--- config.mk ---
export PLATFORM = asap7
export DESIGN_NAME = memwb_skid_stage_flat
export DESIGN_NICKNAME = d
export VERILOG_FILES = /design/src/rtl/memwb_pkg.sv /design/src/rtl/memwb_skid_stage_if.sv /design/src/rtl/memwb_entry.sv /design/src/rtl/memwb_skid_stage.sv /design/src/flat_wrapper.sv
export SDC_FILE = /design/constraint.sdc
export NUM_CORES = 1
export LEC_CHECK = 0
export BUFFER_PORTS_ARGS = -buffer_cell BUFx2_ASAP7_75t_R
export CORE_AREA = 1 1 14.3 14.5
export CORNER = TC
export DETAILED_ROUTE_END_ITERATION = 12
export DIE_AREA = 0 0 15.3 15.5
export PLACE_DENSITY_LB_ADDON = 0.15
export SLEW_MARGIN = 30
export SYNTH_ARGS = -nofsm -noshare
export SYNTH_HDL_FRONTEND = slang
export SYNTH_SLANG_ARGS = --single-unit
--- constraint.sdc ---
# times in ps, capacitances in fF
create_clock -name clk_i -period 270 [get_ports clk_i]
set_clock_uncertainty 15 [all_clocks]
set_input_delay 13.5 -clock clk_i [delete_from_list [all_inputs] [get_ports clk_i]]
set_output_delay 13.5 -clock clk_i [all_outputs]
set_load 2 [all_outputs]
--- src/rtl/memwb_pkg.sv ---
// Shared constants and payload layout helpers for the MEM/WB skid stage.
package memwb_pkg;

  localparam int unsigned DATA_W_DEF = 32;
  localparam int unsigned ADDR_W_DEF = 5;

  // Payload layout, LSB first: waddr, aludata, rdata, memtoreg, regwrite.
  localparam int unsigned PAYLOAD_W = 2 + 2 * DATA_W_DEF + ADDR_W_DEF;

  function automatic int unsigned payload_w(input int unsigned dw, input int unsigned aw);
    return 2 + 2 * dw + aw;
  endfunction

  function automatic int unsigned off_waddr();
    return 0;
  endfunction

  function automatic int unsigned off_alu(input int unsigned aw);
    return aw;
  endfunction

  function automatic int unsigned off_rdata(input int unsigned dw, input int unsigned aw);
    return aw + dw;
  endfunction

  function automatic int unsigned off_memtoreg(input int unsigned dw, input int unsigned aw);
    return aw + 2 * dw;
  endfunction

  function automatic int unsigned off_regwrite(input int unsigned dw, input int unsigned aw);
    return aw + 2 * dw + 1;
  endfunction

endpackage

--- src/rtl/memwb_skid_stage_if.sv ---
// MEM-side and WB-side handshake bundle for the MEM/WB stage.
interface memwb_skid_stage_if
  import memwb_pkg::*;
#(
  parameter int unsigned DATA_W = DATA_W_DEF,
  parameter int unsigned ADDR_W = ADDR_W_DEF
);

  logic              valid_i;
  logic              ready_o;
  logic              flush_i;
  logic              regwrite_i;
  logic              memtoreg_i;
  logic [DATA_W-1:0] rdata_i;
  logic [DATA_W-1:0] aludata_i;
  logic [ADDR_W-1:0] waddr_i;
  logic              valid_o;
  logic              ready_i;
  logic              regwrite_o;
  logic              memtoreg_o;
  logic [DATA_W-1:0] rdata_o;
  logic [DATA_W-1:0] aludata_o;
  logic [ADDR_W-1:0] waddr_o;
  logic [DATA_W-1:0] wb_data_o;
  logic              fwd_en_o;
  logic [1:0]        occ_o;

  // Pipeline-control side that drives payloads and consumes results.
  modport master (
    output valid_i, flush_i, regwrite_i, memtoreg_i, rdata_i, aludata_i, waddr_i, ready_i,
    input  ready_o, valid_o, regwrite_o, memtoreg_o, rdata_o, aludata_o, waddr_o,
           wb_data_o, fwd_en_o, occ_o
  );

  // The stage itself.
  modport slave (
    input  valid_i, flush_i, regwrite_i, memtoreg_i, rdata_i, aludata_i, waddr_i, ready_i,
    output ready_o, valid_o, regwrite_o, memtoreg_o, rdata_o, aludata_o, waddr_o,
           wb_data_o, fwd_en_o, occ_o
  );

endinterface

--- src/rtl/memwb_entry.sv ---
// One payload register with valid bit; clear wins over load, invalid means all-zero payload.
module memwb_entry #(
  parameter int unsigned W = 8
) (
  input  logic         clk_i,
  input  logic         start_i,
  input  logic         load_i,
  input  logic         clr_i,
  input  logic [W-1:0] d_i,
  output logic         valid_o,
  output logic [W-1:0] q_o
);

  logic         valid_q;
  logic [W-1:0] data_q;

  // Entry state: clear zeroes the payload so invalid entries never leak stale fields.
  always_ff @(posedge clk_i or negedge start_i) begin
    if (!start_i) begin
      valid_q <= 1'b0;
      data_q  <= '0;
    end else if (clr_i) begin
      valid_q <= 1'b0;
      data_q  <= '0;
    end else if (load_i) begin
      valid_q <= 1'b1;
      data_q  <= d_i;
    end
  end

  assign valid_o = valid_q;
  assign q_o     = data_q;

endmodule

--- src/rtl/memwb_skid_stage.sv ---
// MEM/WB pipeline stage: output entry plus optional skid entry, flush and forwarding tap.
module memwb_skid_stage
  import memwb_pkg::*;
#(
  parameter int unsigned DATA_W  = DATA_W_DEF,
  parameter int unsigned ADDR_W  = ADDR_W_DEF,
  parameter bit          SKID_EN = 1'b1
) (
  input  logic                clk_i,
  input  logic                start_i,
  memwb_skid_stage_if.slave   bus
);

  localparam int unsigned PW     = payload_w(DATA_W, ADDR_W);
  localparam int unsigned O_WA   = off_waddr();
  localparam int unsigned O_ALU  = off_alu(ADDR_W);
  localparam int unsigned O_RD   = off_rdata(DATA_W, ADDR_W);
  localparam int unsigned O_MTR  = off_memtoreg(DATA_W, ADDR_W);
  localparam int unsigned O_RW   = off_regwrite(DATA_W, ADDR_W);

  logic [PW-1:0] in_payload;
  logic [PW-1:0] out_d;
  logic [PW-1:0] out_q;
  logic          out_valid;
  logic          out_load;
  logic          out_clr;
  logic          skid_valid;
  logic          ready;
  logic          accept;
  logic          out_free;

  assign in_payload = {bus.regwrite_i, bus.memtoreg_i, bus.rdata_i, bus.aludata_i, bus.waddr_i};
  assign out_free   = ~out_valid | bus.ready_i;
  assign accept     = bus.valid_i & ready;

  memwb_entry #(.W(PW)) u_out (
    .clk_i   (clk_i),
    .start_i (start_i),
    .load_i  (out_load),
    .clr_i   (out_clr),
    .d_i     (out_d),
    .valid_o (out_valid),
    .q_o     (out_q)
  );

  if (SKID_EN) begin : g_skid
    logic [PW-1:0] skid_q;
    logic          skid_load;
    logic          skid_clr;

    memwb_entry #(.W(PW)) u_skid (
      .clk_i   (clk_i),
      .start_i (start_i),
      .load_i  (skid_load),
      .clr_i   (skid_clr),
      .d_i     (in_payload),
      .valid_o (skid_valid),
      .q_o     (skid_q)
    );

    // Ready comes straight from the skid flop, so WB backpressure never reaches MEM combinationally.
    assign ready = ~skid_valid;

    // Output entry refills from skid first to keep FIFO order; flush overrides everything.
    always_comb begin
      out_load  = 1'b0;
      out_clr   = 1'b0;
      out_d     = in_payload;
      skid_load = 1'b0;
      skid_clr  = 1'b0;
      if (bus.flush_i) begin
        out_clr  = 1'b1;
        skid_clr = 1'b1;
      end else if (out_free) begin
        skid_clr = 1'b1;
        if (skid_valid) begin
          out_load = 1'b1;
          out_d    = skid_q;
        end else if (accept) begin
          out_load = 1'b1;
        end else begin
          out_clr = 1'b1;
        end
      end else if (accept) begin
        skid_load = 1'b1;
      end
    end
  end else begin : g_noskid
    assign skid_valid = 1'b0;
    assign ready      = out_free;

    // Single hold register: load on accept, drain on consume, flush overrides.
    always_comb begin
      out_d    = in_payload;
      out_load = ~bus.flush_i & accept;
      out_clr  = bus.flush_i | (~accept & out_valid & bus.ready_i);
    end
  end

  assign bus.ready_o    = ready;
  assign bus.valid_o    = out_valid;
  assign bus.regwrite_o = out_q[O_RW];
  assign bus.memtoreg_o = out_q[O_MTR];
  assign bus.rdata_o    = out_q[O_RD +: DATA_W];
  assign bus.aludata_o  = out_q[O_ALU +: DATA_W];
  assign bus.waddr_o    = out_q[O_WA +: ADDR_W];
  assign bus.wb_data_o  = out_q[O_MTR] ? out_q[O_RD +: DATA_W] : out_q[O_ALU +: DATA_W];
  assign bus.fwd_en_o   = out_valid & out_q[O_RW] & (out_q[O_WA +: ADDR_W] != '0);
  assign bus.occ_o      = 2'(out_valid) + 2'(skid_valid);

endmodule

--- src/flat_wrapper.sv ---
// flat-port wrapper written by rule: the top's interface ports become plain ports
module memwb_skid_stage_flat import memwb_pkg::*;
#(
  parameter int unsigned DATA_W  = DATA_W_DEF,
  parameter int unsigned ADDR_W  = ADDR_W_DEF,
  parameter bit          SKID_EN = 1'b1
)
  (clk_i, start_i, bus_valid_i, bus_flush_i, bus_regwrite_i, bus_memtoreg_i, bus_rdata_i, bus_aludata_i, bus_waddr_i, bus_ready_i, bus_ready_o, bus_valid_o, bus_regwrite_o, bus_memtoreg_o, bus_rdata_o, bus_aludata_o, bus_waddr_o, bus_wb_data_o, bus_fwd_en_o, bus_occ_o);
  memwb_skid_stage_if #(.DATA_W(DATA_W), .ADDR_W(ADDR_W)) bus_i ();
  input  logic clk_i;
  input  logic start_i;
  input wire logic [$bits(bus_i.valid_i)-1:0] bus_valid_i;
  input wire logic [$bits(bus_i.flush_i)-1:0] bus_flush_i;
  input wire logic [$bits(bus_i.regwrite_i)-1:0] bus_regwrite_i;
  input wire logic [$bits(bus_i.memtoreg_i)-1:0] bus_memtoreg_i;
  input wire logic [$bits(bus_i.rdata_i)-1:0] bus_rdata_i;
  input wire logic [$bits(bus_i.aludata_i)-1:0] bus_aludata_i;
  input wire logic [$bits(bus_i.waddr_i)-1:0] bus_waddr_i;
  input wire logic [$bits(bus_i.ready_i)-1:0] bus_ready_i;
  output wire logic [$bits(bus_i.ready_o)-1:0] bus_ready_o;
  output wire logic [$bits(bus_i.valid_o)-1:0] bus_valid_o;
  output wire logic [$bits(bus_i.regwrite_o)-1:0] bus_regwrite_o;
  output wire logic [$bits(bus_i.memtoreg_o)-1:0] bus_memtoreg_o;
  output wire logic [$bits(bus_i.rdata_o)-1:0] bus_rdata_o;
  output wire logic [$bits(bus_i.aludata_o)-1:0] bus_aludata_o;
  output wire logic [$bits(bus_i.waddr_o)-1:0] bus_waddr_o;
  output wire logic [$bits(bus_i.wb_data_o)-1:0] bus_wb_data_o;
  output wire logic [$bits(bus_i.fwd_en_o)-1:0] bus_fwd_en_o;
  output wire logic [$bits(bus_i.occ_o)-1:0] bus_occ_o;
  assign bus_i.valid_i = bus_valid_i;
  assign bus_i.flush_i = bus_flush_i;
  assign bus_i.regwrite_i = bus_regwrite_i;
  assign bus_i.memtoreg_i = bus_memtoreg_i;
  assign bus_i.rdata_i = bus_rdata_i;
  assign bus_i.aludata_i = bus_aludata_i;
  assign bus_i.waddr_i = bus_waddr_i;
  assign bus_i.ready_i = bus_ready_i;
  assign bus_ready_o = bus_i.ready_o;
  assign bus_valid_o = bus_i.valid_o;
  assign bus_regwrite_o = bus_i.regwrite_o;
  assign bus_memtoreg_o = bus_i.memtoreg_o;
  assign bus_rdata_o = bus_i.rdata_o;
  assign bus_aludata_o = bus_i.aludata_o;
  assign bus_waddr_o = bus_i.waddr_o;
  assign bus_wb_data_o = bus_i.wb_data_o;
  assign bus_fwd_en_o = bus_i.fwd_en_o;
  assign bus_occ_o = bus_i.occ_o;
  memwb_skid_stage #(.DATA_W(DATA_W), .ADDR_W(ADDR_W), .SKID_EN(SKID_EN)) u_core (.clk_i(clk_i), .start_i(start_i), .bus(bus_i));
endmodule
---- Word level (Yosys, flattened, before mapping) ----
Cells that the tools add are included.
word-level totals
  bits in registers ....................... 144
  latch bits .............................. 0
  memory bits (writable) .................. 0
  ROM bits ................................ 0
  input port bits ......................... 76
  output and inout bits ................... 108
  word-level logic and storage cells ...... 38
  memories kept ........................... 0
operators by class
  add/sub/neg operators ................... 1
  $mul .................................... 0
  divide/modulo/power cells ............... 0
  $lt $le $gt $ge ......................... 0
  eq/ne operators ......................... 0
  shift-type cells ........................ 0
  mux-type cells .......................... 24
  bitwise logic cells ..................... 6
  reductions and logical operators ........ 3
operator list
  cell                                    number
  71-bit two-way mux                      7
  32-bit two-way mux                      1
  1-bit two-way mux                       16
  5-bit nonzero test                      1
  2-bit nonzero test                      2
  1-bit bitwise AND                       3
  1-bit by 1-bit adder with 2-bit output  1
  1-bit NOT                               2
  1-bit OR                                1

---- Longest topological paths before layout ----
Gate-level depths: netlist of the first run.
  depth after elaboration ................. 8
  depth in mapped cells ................... 6
  mapped depth without buffers ............ 3

---- Modules after synthesis ----
From an unflattened synthesis of the first run, not the netlist that was laid out.
second synthesis, totals
  cells, all modules ...................... 1,012
  area total of the unflattened synthesis .. 135.098 µm²
by module, submodules not included
  module            times used  cells each  area an instance (µm²)  sequential area each (µm²)
  memwb_entry       2           383         53.567                  27.294
  memwb_skid_stage  1           246         27.964                  0.000

---- Worst setup path after synthesis of the first run ----
Ideal clock, no wire load.
  kind .................................... register to register
  from .................................... reg u_core.g_skid.u_skid.valid_q (netlist: u_core.g_skid.u_skid.valid_o)
  to ...................................... reg u_core.u_out.data_q[37] (netlist: u_core.u_out.q_o[37])
  library setup time ...................... 19.5 ps
  arrival time ............................ 207.7 ps
  required time ........................... 235.5 ps
  path slack .............................. 27.8 ps
  cell stages (with the launch flop) ...... 6
  buffers on the path ..................... 2
  period minus slack after synthesis ...... 242.2 ps
  cell sequence ........................... DFFASRHQNx1 > INVx1 > AND3x1 > BUFx6f > BUFx6f > AO222x2
between the ends
  longest elaborated chain between the ends .. 7
  elaborated cells on any way between the ends .. 16
  those cells by class .................... mux: 13; bitwise: 2; reduce/logical: 1
ends and longest elaborated chain
  element                                                   line                    source
  start: declaration                                        memwb_entry.sv:14       logic valid_q;
  start signal: assignment                                  memwb_entry.sv:20       valid_q <= 1'b0;
  start signal: assignment                                  memwb_entry.sv:23       valid_q <= 1'b0;
  start signal: assignment                                  memwb_entry.sv:26       valid_q <= 1'b1;
  1-bit NOT                                                 memwb_skid_stage.sv:62  assign ready = ~skid_valid;
  1-bit bitwise AND                                         memwb_skid_stage.sv:34  assign accept = bus.valid_i & ready;
  1-bit two-way mux                                         memwb_skid_stage.sv:79  end else if (accept) begin
  1-bit two-way mux                                         memwb_skid_stage.sv:76  if (skid_valid) begin
  1-bit two-way mux                                         memwb_skid_stage.sv:74  end else if (out_free) begin
  1-bit two-way mux                                         memwb_skid_stage.sv:71  if (bus.flush_i) begin
  71-bit two-way mux or 2-bit nonzero test (tied branches)  n/a
  end signal: assignment                                    memwb_entry.sv:27       data_q <= d_i;
  end: declaration                                          memwb_entry.sv:15       logic [W-1:0] data_q;
Several ways; a longest one is shown, not always the timed one. The select of a mux whose other input is x is not followed.
A chain may end at the register's enable or synchronous reset.

---- Worst setup path in the final report of the first run ----
  from .................................... reg u_core.u_out.data_q[69] (netlist: u_core.u_out.q_o[69])
  to ...................................... out bus_wb_data_o[23]
between the ends
  longest elaborated chain between the ends .. 1
ends and longest elaborated chain
  element             line                     source
  32-bit two-way mux  memwb_skid_stage.sv:107  assign bus.wb_data_o = out_q[O_MTR] ? out_q[O_RD +: DATA_W] : out_q[O_ALU +: DATA_W];
  end: declaration    flat_wrapper.sv:27       output wire logic [$bits(bus_i.wb_data_o)-1:0] bus_wb_data_o;
Every way passes these cells.

==> impl_summary.txt, run 1 <==
----------------------------------------------------
[Synthesis]
  Library cell occupying the most area in the post-synthesis netlist ... DFFASRHQNx1
  Distinct cell type count after synthesis ... 19
  Post-synthesis compound-gate area fraction ... approximately 27%
  Post-synthesis instance total ... ~560
  Post-Synthesis Cell Area ... 95.4 µm²
  Most used standard cell by instance count after synthesis ... INVx1
  Async set or reset register ratio after synthesis ... 100%
  Commonest register cell after synthesis ... DFFASRHQNx1
  Main combinational cell family by area after synthesis ... compound AO/OA/AOI/OAI gates
  YS warnings ... 1
  Top cells by area in the synthesized netlist ... DFFASRHQNx1 (57%), AO222x2 (13%), AO22x2 (11%)
  Post-synthesis average cell area ... ~0.17 µm²
  Share of synthesized area occupied by flip-flops and latches ... 57.2%
  Area share of the leading cell type in the synthesized netlist ... 57.2%
  Fraction of synthesized cell area in xor and xnor cells ... 0.168%
  Commonest cells in the synthesized netlist ... INVx1 (147), DFFASRHQNx1 (144), AO222x2 (71), AO22x2 (70), OA21x2 (34)
  Synthesized-area fraction occupied by adder cells ... 0%
  Synth Register Bits ... 144
  Post-synthesis share of cell area spent on and, or, nand and nor gates ... 3.99%

[Timing]
  Total setup violations reported at the end of the flow ... 63
  Total count of max-transition violations in the final report ... 0
  Actual transition at the worst max-transition pin ... 142 ps
  Setup TNS after final layout ... -734 ps
  Final critical path time including I/O delays and setup ... 290 ps
  Total count of hold-check failures in the final report ... 0
  Slew margin rel. ... between 50% and 60%
  Portion of the clock cycle consumed by the worst path in the final layout ... 107%
  Maximum clock rate ... 3450 MHz
  PnR worst setup slack ... -20.0 ps
  Unrepaired setup endpoints after global routing ... yes

[Floorplanning]
  # IOs ... 184
  Overall die height ... 15.5 µm
  Core area ... 175 µm²
  Area of the die ... 237 µm²
  Standard-cell rows ... 49
  Horizontal die dimension ... 15.3 µm
  Effective utilization at floorplan ... a little over half

[Power and ir drop]
  Leakage power ... 120 nW
  Power Density ... 8480 nW/µm²
  Highest ir drop seen on vdd ... 3.85 mV
  Power after layout ... 0.00127 W

[Clocking]
  Clock edge transition at the registers on the reported setup and hold paths ... 16 ps
  TritonCTS sink count ... approximately 140
  TritonCTS clock tree ... done
  Number of buffers created by CTS ... 17
  CTS H-tree depth ... 4
  Largest buffer count on any clock path ... 2
  Worst-Skew Late Latency ... 84 ps
  Root buf cell ... BUFx4

[Worst setup path]
  Number of stages on the worst setup path ... 5
  Worst Setup Start Kind ... flip-flop
  Worst endpoint required time ... 242 ps
  Critical path buffer and inverter count ... 3
  Cells traversed along the worst timing path ... BUFx6f, BUFx12f, NAND2x1, OA21x2, BUFx2
  CP endpoint kind ... output port
  Critical path class ... flip-flop to output port
  Largest stage delay, worst path ... 60 ps
  Crit path max-delay cell type ... DFFASRHQNx1
  Max Fanout on Critical Path ... 32
  Critical path data arrival time ... 261 ps
  Family with the most delay on the worst path ... buffers and inverters
  R2r worst-path depth ... 4

[Job]
  Number of maximum-capacitance constraint violations ... 0

[Detailed routing]
  Total via count in the routed design ... 9098
  Length of the first detailed-routing pass in iterations ... 5
  Via-to-Cell Ratio ... 6.67
  # DRC ... 0
  Number of nets with antenna violations after routing ... 0
  Drt wl/cell ... 2.10 µm
  Drt first-iter violations ... 254
  Final wirelength ... between 2000 and 3000 µm

[Finish]
  Final cell count without fillers ... 1363
  Net count of the finished layout ... 1328
  Diode count ... 0
  Signed area change from the synthesized netlist to the final layout ... 57.4%
  Share of layout cells above drive strength 1 ... 62.8%

[Placed design]
  Number of placed instances with taps included ... 953
  Count of buffers inserted at the top-level ports ... 183
  Half-perimeter wire length after detailed placement ... ~1500 µm
  Routability congestion estimate from global placement ... approximately 0.6

[Min path]
  Type of the worst min-delay path ... primary input to flip-flop
  Min-Delay Path Depth ... 6

[GRT]
  Largest net degree at the start of global routing ... 63
  Via count of the first global-routing pass ... 7793
  Global-route wire length before repair ... 3860 µm
  Global-route total usage across every layer ... 12.7%
  Overflow left after global routing ... 0

[Outcome]
  Result of the run ... finished, violations left
  Violated checks ... setup timing

----------------------------------------------------
-- flip-flops by register name, summed over array words and instances, names as in the netlist --
signal                        count
u_core.u_out.q_o                 71
u_core.g_skid.u_skid.valid_o      1
u_core.u_out.valid_o              1
u_core.g_skid.u_skid.q_o         71
-- stage by stage --
stage	hold WS (ps)	cell area (µm²)	setup slack [ps]	utilization, %
after floorplan	-22.7	102	27.8	-
final	6.34	150	-20.0	85.8
after global routing	3.85	150	-31.6	85.8
after CTS	-63.2	137	-18.4	78.1
after detailed placement	12.0	116	19.3	66.2
after global placement	11.4	116	23.6	66.2
-- where the power goes --
| part | leakage (nW) | internal, W | total, W | switching (W) |
|---|---|---|---|---|
| Sequential | 21.0 | 0.000396 | 0.000406 | 0.00000994 |
| Combinational | 92.2 | 0.000147 | 0.000283 | 0.000136 |
| Clock | 7.02 | 0.000337 | 0.000585 | 0.000248 |
-- cell families after synthesis --
logic type                after synthesis
other                                   1
and+or+nand+nor                        42
DFF                                   144
AOI/OAI and AO/OA                     176
buffers and inverters                 192
xor gates and xnor gates                1
-- layout by cell type, fill, tap and decap left out, types with 2 or more instances in the layout --
master / instances
AO22x2: 70
OA21x2: 34
AND3x1: 2
NAND2x1: 29
BUFx4f: 2
AO222x2: 71
BUFx3: 14
NAND2x2: 3
BUFx12f: 3
BUFx10: 20
BUFx4: 2
BUFx2: 546
INVx3: 6
BUFx8: 2
BUFx6f: 13
INVx1: 147
DFFASRHQNx1: 144
TIEHIx1: 144
-- worst min-delay path: cells and delay by family --
kind                   cells  cell delay, ps
AND/OR/NAND/NOR            3              55
buffers and inverters      3              51
-- layout make-up --
cell class	count	area, µm²
clock buffers	24	4.34
clock inverters	8	0.627
fillers	617	24.9
inverters	147	6.43
multi-input cells	219	30.4
flip-flops and latches	144	54.6
well taps	98	2.86
tie cells	144	6.30
repair buffers	579	44.6
-- layer usage --
| metal | up-vias | track usage [%] | routed length [µm] |
|---|---|---|---|
| M2 | 4888 | 27.9 | 817 |
| M6 | 0 | 0 | 0 |
| M7 | - | 0 | 0 |
| M4 | 124 | 4.88 | 406 |
| M1 | 3204 | - | - |
| M5 | 0 | 3.62 | 101 |
| M3 | 882 | 26.1 | 1530 |
-- timing repair --
| action | in CTS | in global routing |
|---|---|---|
| setup buffers | 3 | 2 |
| hold buffers | 199 | 171 |
| setup endpoints to repair | 35 | 74 |
| cloned | 3 | 0 |
| pin swaps | 0 | 3 |
| resized for setup | 19 | 20 |
| endpoints found under the hold margin | 288 | 144 |
-- path summary, 6_finish.rpt --
| check | startpoint | end | slack [ps] |
|---|---|---|---|
| worst max-delay path | u_core.u_out.q_o[69] | bus_wb_data_o[23] | -20 |
| worst min-delay path | bus_ready_i | u_core.u_out.valid_o | 6 |
| worst max register to register | u_core.u_out.valid_o | u_core.u_out.q_o[58] | -13 |
| worst min register to register | u_core.g_skid.u_skid.q_o[59] | u_core.u_out.q_o[59] | 55 |
| max in group asynchronous | start_i | u_core.g_skid.u_skid.q_o[68] | 111 |
| min in group asynchronous | start_i | u_core.g_skid.u_skid.q_o[52] | 12 |
Note: power is estimated with default switching activity, not from simulation.
==> run 2: changes to the inputs <==
--- a/config.mk
+++ b/config.mk
@@ -5,7 +5,7 @@
 export SDC_FILE = /design/constraint.sdc
 export NUM_CORES = 1
 export LEC_CHECK = 0
-export BUFFER_PORTS_ARGS = -buffer_cell BUFx2_ASAP7_75t_R
+export BUFFER_PORTS_ARGS = -buffer_cell BUFx4_ASAP7_75t_R
 export CORE_AREA = 1 1 14.3 14.5
 export CORNER = TC
 export DETAILED_ROUTE_END_ITERATION = 12
==> run 2 against run 1 <==
Compared with the run above:
- the run still ends with setup timing unresolved
- worst setup slack got worse by 5.3 ps
- clock-buffer cell count increased by 2
- sequential power about the same
- flip-flop and latch count unchanged
- register-to-register slack got worse by 6 ps
- core utilization increased by 1.7 points
- die area unchanged
- highest routed layer unchanged
==> impl_summary.txt, run 2 (same netlist as run 1, synthesis figures left out) <==
----------------------------------------------------
[Outcome]
  Result of the run ... finished, violations left
  Violated checks ... setup timing

[Timing]
  Portion of the clock cycle consumed by the worst path in the final layout ... 109% (+1.9 points)
  Final critical path time including I/O delays and setup ... 295 ps (+5.26 ps)
  PnR worst setup slack ... -25.2 ps (-5.26 ps)
  Slew margin rel. ... 52.5% (-3.0 points)
  Setup TNS after final layout ... -806 ps (-71.8 ps)
  Maximum clock rate ... 3390 MHz (-1.8%)
  Unrepaired setup endpoints after global routing ... yes
  Hold slack final ... 0.201 ps (-6.14 ps)
  Total count of hold-check failures in the final report ... 0 (unchanged)
  Total setup violations reported at the end of the flow ... 91 (+44%)
  Actual transition at the worst max-transition pin ... 152 ps (+9.49 ps)
  Total count of max-transition violations in the final report ... 0 (unchanged)

[GRT]
  Overflow left after global routing ... 0 (unchanged)
  Via count of the first global-routing pass ... 7877 (+1.1%)
  Global-route total usage across every layer ... 12.9% (+0.26 points)
  Largest net degree at the start of global routing ... 66 (+4.8%)
  Global-route wire length before repair ... 3930 µm (+1.9%)

[Worst setup path]
  Largest stage delay, worst path ... 60 ps (about the same)
  Internal reg-to-reg setup slack ... -19 ps (-6 ps)
  Capturing element of the worst setup path ... bus_wb_data_o[27]
  Worst endpoint required time ... 242 ps (about the same)
  Startpoint of the lowest-slack register-to-register path ... u_core.u_out.valid_o
  Timing startpoint of the critical path ... u_core.u_out.q_o[69]
  CP endpoint kind ... output port
  Critical path class ... flip-flop to output port
  Capture point of the worst reg-to-reg path ... u_core.g_skid.u_skid.q_o[39]
  Cells traversed along the worst timing path ... BUFx6f, BUFx12f, NAND2x1, OA21x2, BUFx4
  Crit path max-delay cell type ... DFFASRHQNx1
  Worst Setup Start Kind ... flip-flop
  Critical path data arrival time ... 267 ps (+5 ps)
  R2r worst-path depth ... 6 (+2)
  Max Fanout on Critical Path ... 15 (-53%)

[Placed design]
  Half-perimeter wire length after detailed placement ... 1500 µm (+2.9%)
  Count of buffers inserted at the top-level ports ... 183 (unchanged)
  Routability congestion estimate from global placement ... 0.593 (+1.6%)

[Clocking]
  Worst-Skew Late Latency ... 85 ps (about the same)
  Root buf cell ... BUFx4
  Largest buffer count on any clock path ... 2 (unchanged)
  Number of buffers created by CTS ... 17 (unchanged)
  Clock edge transition at the registers on the reported setup and hold paths ... 15 ps (about the same)
  TritonCTS sink count ... 144 (unchanged)
  CTS H-tree depth ... 4 (unchanged)
  TritonCTS clock tree ... done

[Finish]
  Diode count ... 0 (unchanged)
  Share of layout cells above drive strength 1 ... 61.7% (-1.1 points)
  Final cell utilization of the core ... 87.5% (+1.7 points)
  Most frequent standard cell in the layout excluding fill and tap cells ... BUFx2
  Signed area change from the synthesized netlist to the final layout ... 60.6%
  Net count of the finished layout ... 1274 (-4.1%)
  Highest-count cells in the layout ignoring fill and taps ... BUFx2 (315), BUFx4 (173), INVx1 (146)

[Floorplanning]
  Core area ... 175 µm² (unchanged)
  Standard-cell rows ... 49 (unchanged)
  # IOs ... 184 (unchanged)
  Effective utilization at floorplan ... 54.5% (unchanged)
  Overall die height ... 15.5 µm (unchanged)
  Area of the die ... 237 µm² (unchanged)
  Horizontal die dimension ... 15.3 µm (unchanged)

[Job]
  Number of maximum-capacitance constraint violations ... 0 (unchanged)

[Power and ir drop]
  Leakage power ... 129 nW (+7.2%)
  Power Density ... 8810 nW/µm² (+3.9%)
  Highest ir drop seen on vdd ... 5.18 mV (+35%)
  Power after layout ... 0.00135 W (+6.0%)

[Detailed routing]
  Number of nets with antenna violations after routing ... 0 (unchanged)
  Via-to-Cell Ratio ... 6.87 (+2.9%)
  Length of the first detailed-routing pass in iterations ... 4 (-1)
  Drt first-iter violations ... 280 (+10%)
  Drt wl/cell ... 2.21 µm (+5.1%)
  Total via count in the routed design ... 8988 (-1.2%)
  Final wirelength ... 2890 µm (+0.98%)
  # DRC ... 0 (unchanged)

[Min path]
  Type of the worst min-delay path ... primary input to async pin

----------------------------------------------------
==> run 2: report_power, final <==
part	switching [W]	internal, W
Combinational	0.000138	0.000175
Clock	0.000249	0.000382
Sequential	0.0000105	0.000396
==> run 2: metal layers <==
| layer | wire length (µm) | global-route usage [%] | part of all wire, % |
|---|---|---|---|
| M3 | 1530 | 27.3 | 53 |
| M7 | 0 | 0 | 0 |
| M6 | 0 | 0 | 0 |
| M2 | 826 | 27.9 | 29 |
| M5 | 112 | 3.90 | 3.9 |
| M4 | 418 | 4.43 | 14 |
==> run 2: worst max-delay path: cells and delay by family (launching register included) <==
| family | cells | cell delay (ps) |
|---|---|---|
| AOI/OAI and AO/OA | 1 | 23 |
| DFF | 1 | 60 |
| buffers and inverters | 3 | 78 |
| and+or+nand+nor | 1 | 15 |
==> run 2: worst min-delay path by stage <==
| stage | end | slack (ps) |
|---|---|---|
| finish | u_core.u_out.q_o[51] | 0.2 |
| global route | u_core.u_out.q_o[70] | -2 |
| CTS | u_core.g_skid.u_skid.q_o[49] | -26 |
| detailed placement | u_core.g_skid.u_skid.q_o[52] | 16 |
| global placement | u_core.g_skid.u_skid.q_o[52] | 16 |
| floorplan | u_core.g_skid.u_skid.q_o[0] | -23 |
==> run 2: timing repair <==
item                                   CTS  global route
gates cloned                             3             3
resized for setup                       24            40
hold buffers                           199           115
endpoints found under the hold margin  288           120
pin swaps                                1             7
setup endpoints to repair               35            95
setup buffers                            3             2
==> run 2: cell type report <==
class | instances | area [µm²]
clock buffers | 26 | 4.96
well taps | 98 | 2.86
tie cells | 144 | 6.30
clock inverters | 6 | 0.481
flip-flops and latches | 144 | 54.6
inverters | 147 | 6.44
multi-input cells | 219 | 30.9
repair buffers | 525 | 46.7
fillers | 578 | 21.8
==> run 2: per-stage QoR <==
step	instances	setup WS [ps]	cell area, µm²
2_1_floorplan	699	27.8	102
3_3_place_gp	952	14.1	121
3_5_place_dp	952	3.84	121
4_1_cts	1189	-22.3	143
5_1_grt	1309	-34.2	153
6_report	1309	-25.2	153
==> run 3: changes to the inputs <==
--- a/config.mk
+++ b/config.mk
@@ -6,10 +6,10 @@
 export NUM_CORES = 1
 export LEC_CHECK = 0
 export BUFFER_PORTS_ARGS = -buffer_cell BUFx4_ASAP7_75t_R
-export CORE_AREA = 1 1 14.3 14.5
+export CORE_AREA = 1 1 16 16.2
 export CORNER = TC
 export DETAILED_ROUTE_END_ITERATION = 12
-export DIE_AREA = 0 0 15.3 15.5
+export DIE_AREA = 0 0 17 17.2
 export PLACE_DENSITY_LB_ADDON = 0.15
 export SLEW_MARGIN = 30
 export SYNTH_ARGS = -nofsm -noshare
==> run 3 against run 2 <==
Compared with the run above:
- the run still ends with setup timing unresolved
- clock power down 7.0%
- critical path depth did not move
- sequential power about the same
- non-clock buffer count up 18
- final cell count increased by 2.4%
- routed wire length decreased by 7.7%
- flip-flop and latch count did not move
- combinational power hardly changed
- worst setup slack got worse by 0.28 ps
- clock-buffer cell count down 4
- maximum frequency hardly changed
- core utilization shrank 19 points
==> impl_summary.txt, run 3 (same netlist as run 1, synthesis figures left out) <==
----------------------------------------------------
[Outcome]
  Result of the run ... finished, violations left
  Violated checks ... setup timing

[Min path]
  Type of the worst min-delay path ... primary input to flip-flop
  Min-Delay Path Depth ... 5
  Worst Hold Endpoint ... u_core.u_out.q_o[39]
  Hold Path Origin ... bus_rdata_i[2]

[Clocking]
  Worst-Skew Late Latency ... 83 ps (about the same)
  TritonCTS clock tree ... done
  Root buf cell ... BUFx4
  TritonCTS sink count ... 144 (unchanged)
  Largest buffer count on any clock path ... 2 (unchanged)
  Number of buffers created by CTS ... 17 (unchanged)
  CTS H-tree depth ... 4 (unchanged)
  Clock edge transition at the registers on the reported setup and hold paths ... 15 ps (about the same)

[Finish]
  Net count of the finished layout ... 1292 (+1.4%)
  Share of layout cells above drive strength 1 ... 63.1% (+1.4 points)
  Highest-count cells in the layout ignoring fill and taps ... BUFx2 (331), BUFx4 (163), INVx1 (146)
  Most frequent standard cell in the layout excluding fill and tap cells ... BUFx2
  Signed area change from the synthesized netlist to the final layout ... 62.7%
  Diode count ... 0 (unchanged)
  Finished Cell Area ... 155 µm² (+1.3%)

[Timing]
  Hold slack final ... 5.54 ps (+5.34 ps)
  Maximum clock rate ... 3380 MHz (about the same)
  Total count of hold-check failures in the final report ... 0 (unchanged)
  PnR worst setup slack ... -25.5 ps (-0.277 ps)
  Portion of the clock cycle consumed by the worst path in the final layout ... 109% (about the same)
  Slew margin rel. ... 38.0% (-15 points)
  Final critical path time including I/O delays and setup ... 296 ps (+0.277 ps)
  Unrepaired setup endpoints after global routing ... yes
  Setup TNS after final layout ... -906 ps (-101 ps)
  Total setup violations reported at the end of the flow ... 66 (-27%)
  Total count of max-transition violations in the final report ... 0 (unchanged)
  Actual transition at the worst max-transition pin ... 198 ps (+46.4 ps)

[Placed design]
  Half-perimeter wire length after detailed placement ... 1540 µm (+2.2%)
  Placed standard-cell area ... 122 µm² (+0.41%)
  Count of buffers inserted at the top-level ports ... 183 (unchanged)
  Routability congestion estimate from global placement ... 0.546 (-8.0%)

[Detailed routing]
  Number of nets with antenna violations after routing ... 0 (unchanged)
  # DRC ... 0 (unchanged)
  Final wirelength ... 2670 µm (-7.7%)
  Via-to-Cell Ratio ... 6.48 (-5.7%)
  Drt first-iter violations ... 236 (-16%)
  Length of the first detailed-routing pass in iterations ... 4 (unchanged)
  Drt wl/cell ... 1.99 µm (-9.9%)
  Total via count in the routed design ... 8687 (-3.3%)

[Floorplanning]
  Effective utilization at floorplan ... 42.2% (-12 points)
  Area of the die ... 292 µm² (+23%)
  Overall die height ... 17.2 µm (+11%)
  Core area ... 226 µm² (+29%)
  # IOs ... 184 (unchanged)
  Horizontal die dimension ... 17 µm (+11%)
  Standard-cell rows ... 56 (+14%)

[Worst setup path]
  Critical path class ... flip-flop to output port
  R2r worst-path depth ... 6 (unchanged)
  Worst endpoint required time ... 242 ps (about the same)
  Startpoint of the lowest-slack register-to-register path ... u_core.u_out.valid_o
  Internal reg-to-reg setup slack ... -11 ps (+9 ps)
  Capture point of the worst reg-to-reg path ... u_core.g_skid.u_skid.q_o[62]
  Max Fanout on Critical Path ... 8 (-7)
  Worst Setup Start Kind ... flip-flop
  Critical path data arrival time ... 267 ps (about the same)
  CP endpoint kind ... output port

[GRT]
  Largest net degree at the start of global routing ... 57 (-14%)
  Global-route wire length before repair ... 3920 µm (-0.23%)
  Global-route total usage across every layer ... 10.4% (-2.5 points)
  Overflow left after global routing ... 0 (unchanged)
  Via count of the first global-routing pass ... 7956 (+1.0%)

[Power and ir drop]
  Highest ir drop seen on vdd ... 4.64 mV (-11%)
  Power Density ... 8430 nW/µm² (-4.4%)
  Leakage power ... 132 nW (+2.0%)
  Power after layout ... 0.00131 W (-3.1%)

[Job]
  Number of maximum-capacitance constraint violations ... 0 (unchanged)

----------------------------------------------------
-- run 3: changes by cell type in the layout (fill, tap and decap cells not counted), sizes merged --
cell,change
INV,+4
BUF,+14
-- run 3: how the worst max path moves through the flow --
stage | start | endpoint | cells past startpoint
final | u_core.u_out.q_o[69] | bus_wb_data_o[7] | 5
after global routing | u_core.u_out.q_o[69] | bus_wb_data_o[7] | 5
after CTS | u_core.u_out.q_o[69] | bus_wb_data_o[15] | 5
after detailed placement | u_core.u_out.valid_o | u_core.u_out.q_o[22] | 4
after global placement | u_core.u_out.valid_o | u_core.u_out.q_o[22] | 4
after floorplan | u_core.g_skid.u_skid.valid_o | u_core.u_out.q_o[37] | 5
-- run 3: report_power, final --
| group | internal (W) | total (W) | switching, W |
|---|---|---|---|
| clock network | 0.000326 | 0.000587 | 0.000261 |
| registers | 0.000395 | 0.000406 | 0.0000108 |
| logic | 0.000180 | 0.000315 | 0.000135 |
-- run 3: metal layers --
metal	wire length (µm)	global-route usage, %	part of all wire, %	vias up
M7	0	0	0	-
M6	0	0	0	0
M5	94	3.09	3.5	0
M4	276	3.35	10	131
M3	1400	21.7	53	629
M2	888	23.0	33	4795
M1	-	-	-	3132
-- run 3: per-stage QoR --
| step | std cells | util (%) | setup WS (ps) |
|---|---|---|---|
| global placement | 967 | 53.8 | 20.5 |
| floorplan | 699 | - | 27.8 |
| CTS | 1209 | 64.0 | -26.7 |
| detailed placement | 967 | 53.8 | 14.4 |
| finish | 1341 | 68.6 | -25.5 |
| global route | 1341 | 68.6 | -36.8 |
-- run 3: critical path, cell delays in order, from the launching register on --
cell,delay (ps)
DFFASRHQNx1,64
BUFx6f,32
BUFx12f,24
NAND2x2,14
OA21x2,25
BUFx6f,17
-- run 3: area by class of cell --
cell class	count	area (µm²)
fillers	1065	71.0
flip-flops and latches	144	54.6
repair buffers	543	48.2
multi-input cells	219	31.4
inverters	147	6.44
tie cells	144	6.30
clock buffers	22	4.07
well taps	112	3.27
clock inverters	10	0.948
-- run 3: repair_timing --
| item | in CTS | in global routing |
|---|---|---|
| hold endpoints to repair | 248 | 130 |
| endpoints found under the setup margin | 35 | 98 |
| pin swaps | 9 | 30 |
| resized for setup | 70 | 28 |
| setup buffers | 4 | 5 |
| hold buffers | 202 | 127 |
| gates cloned | 4 | 2 |
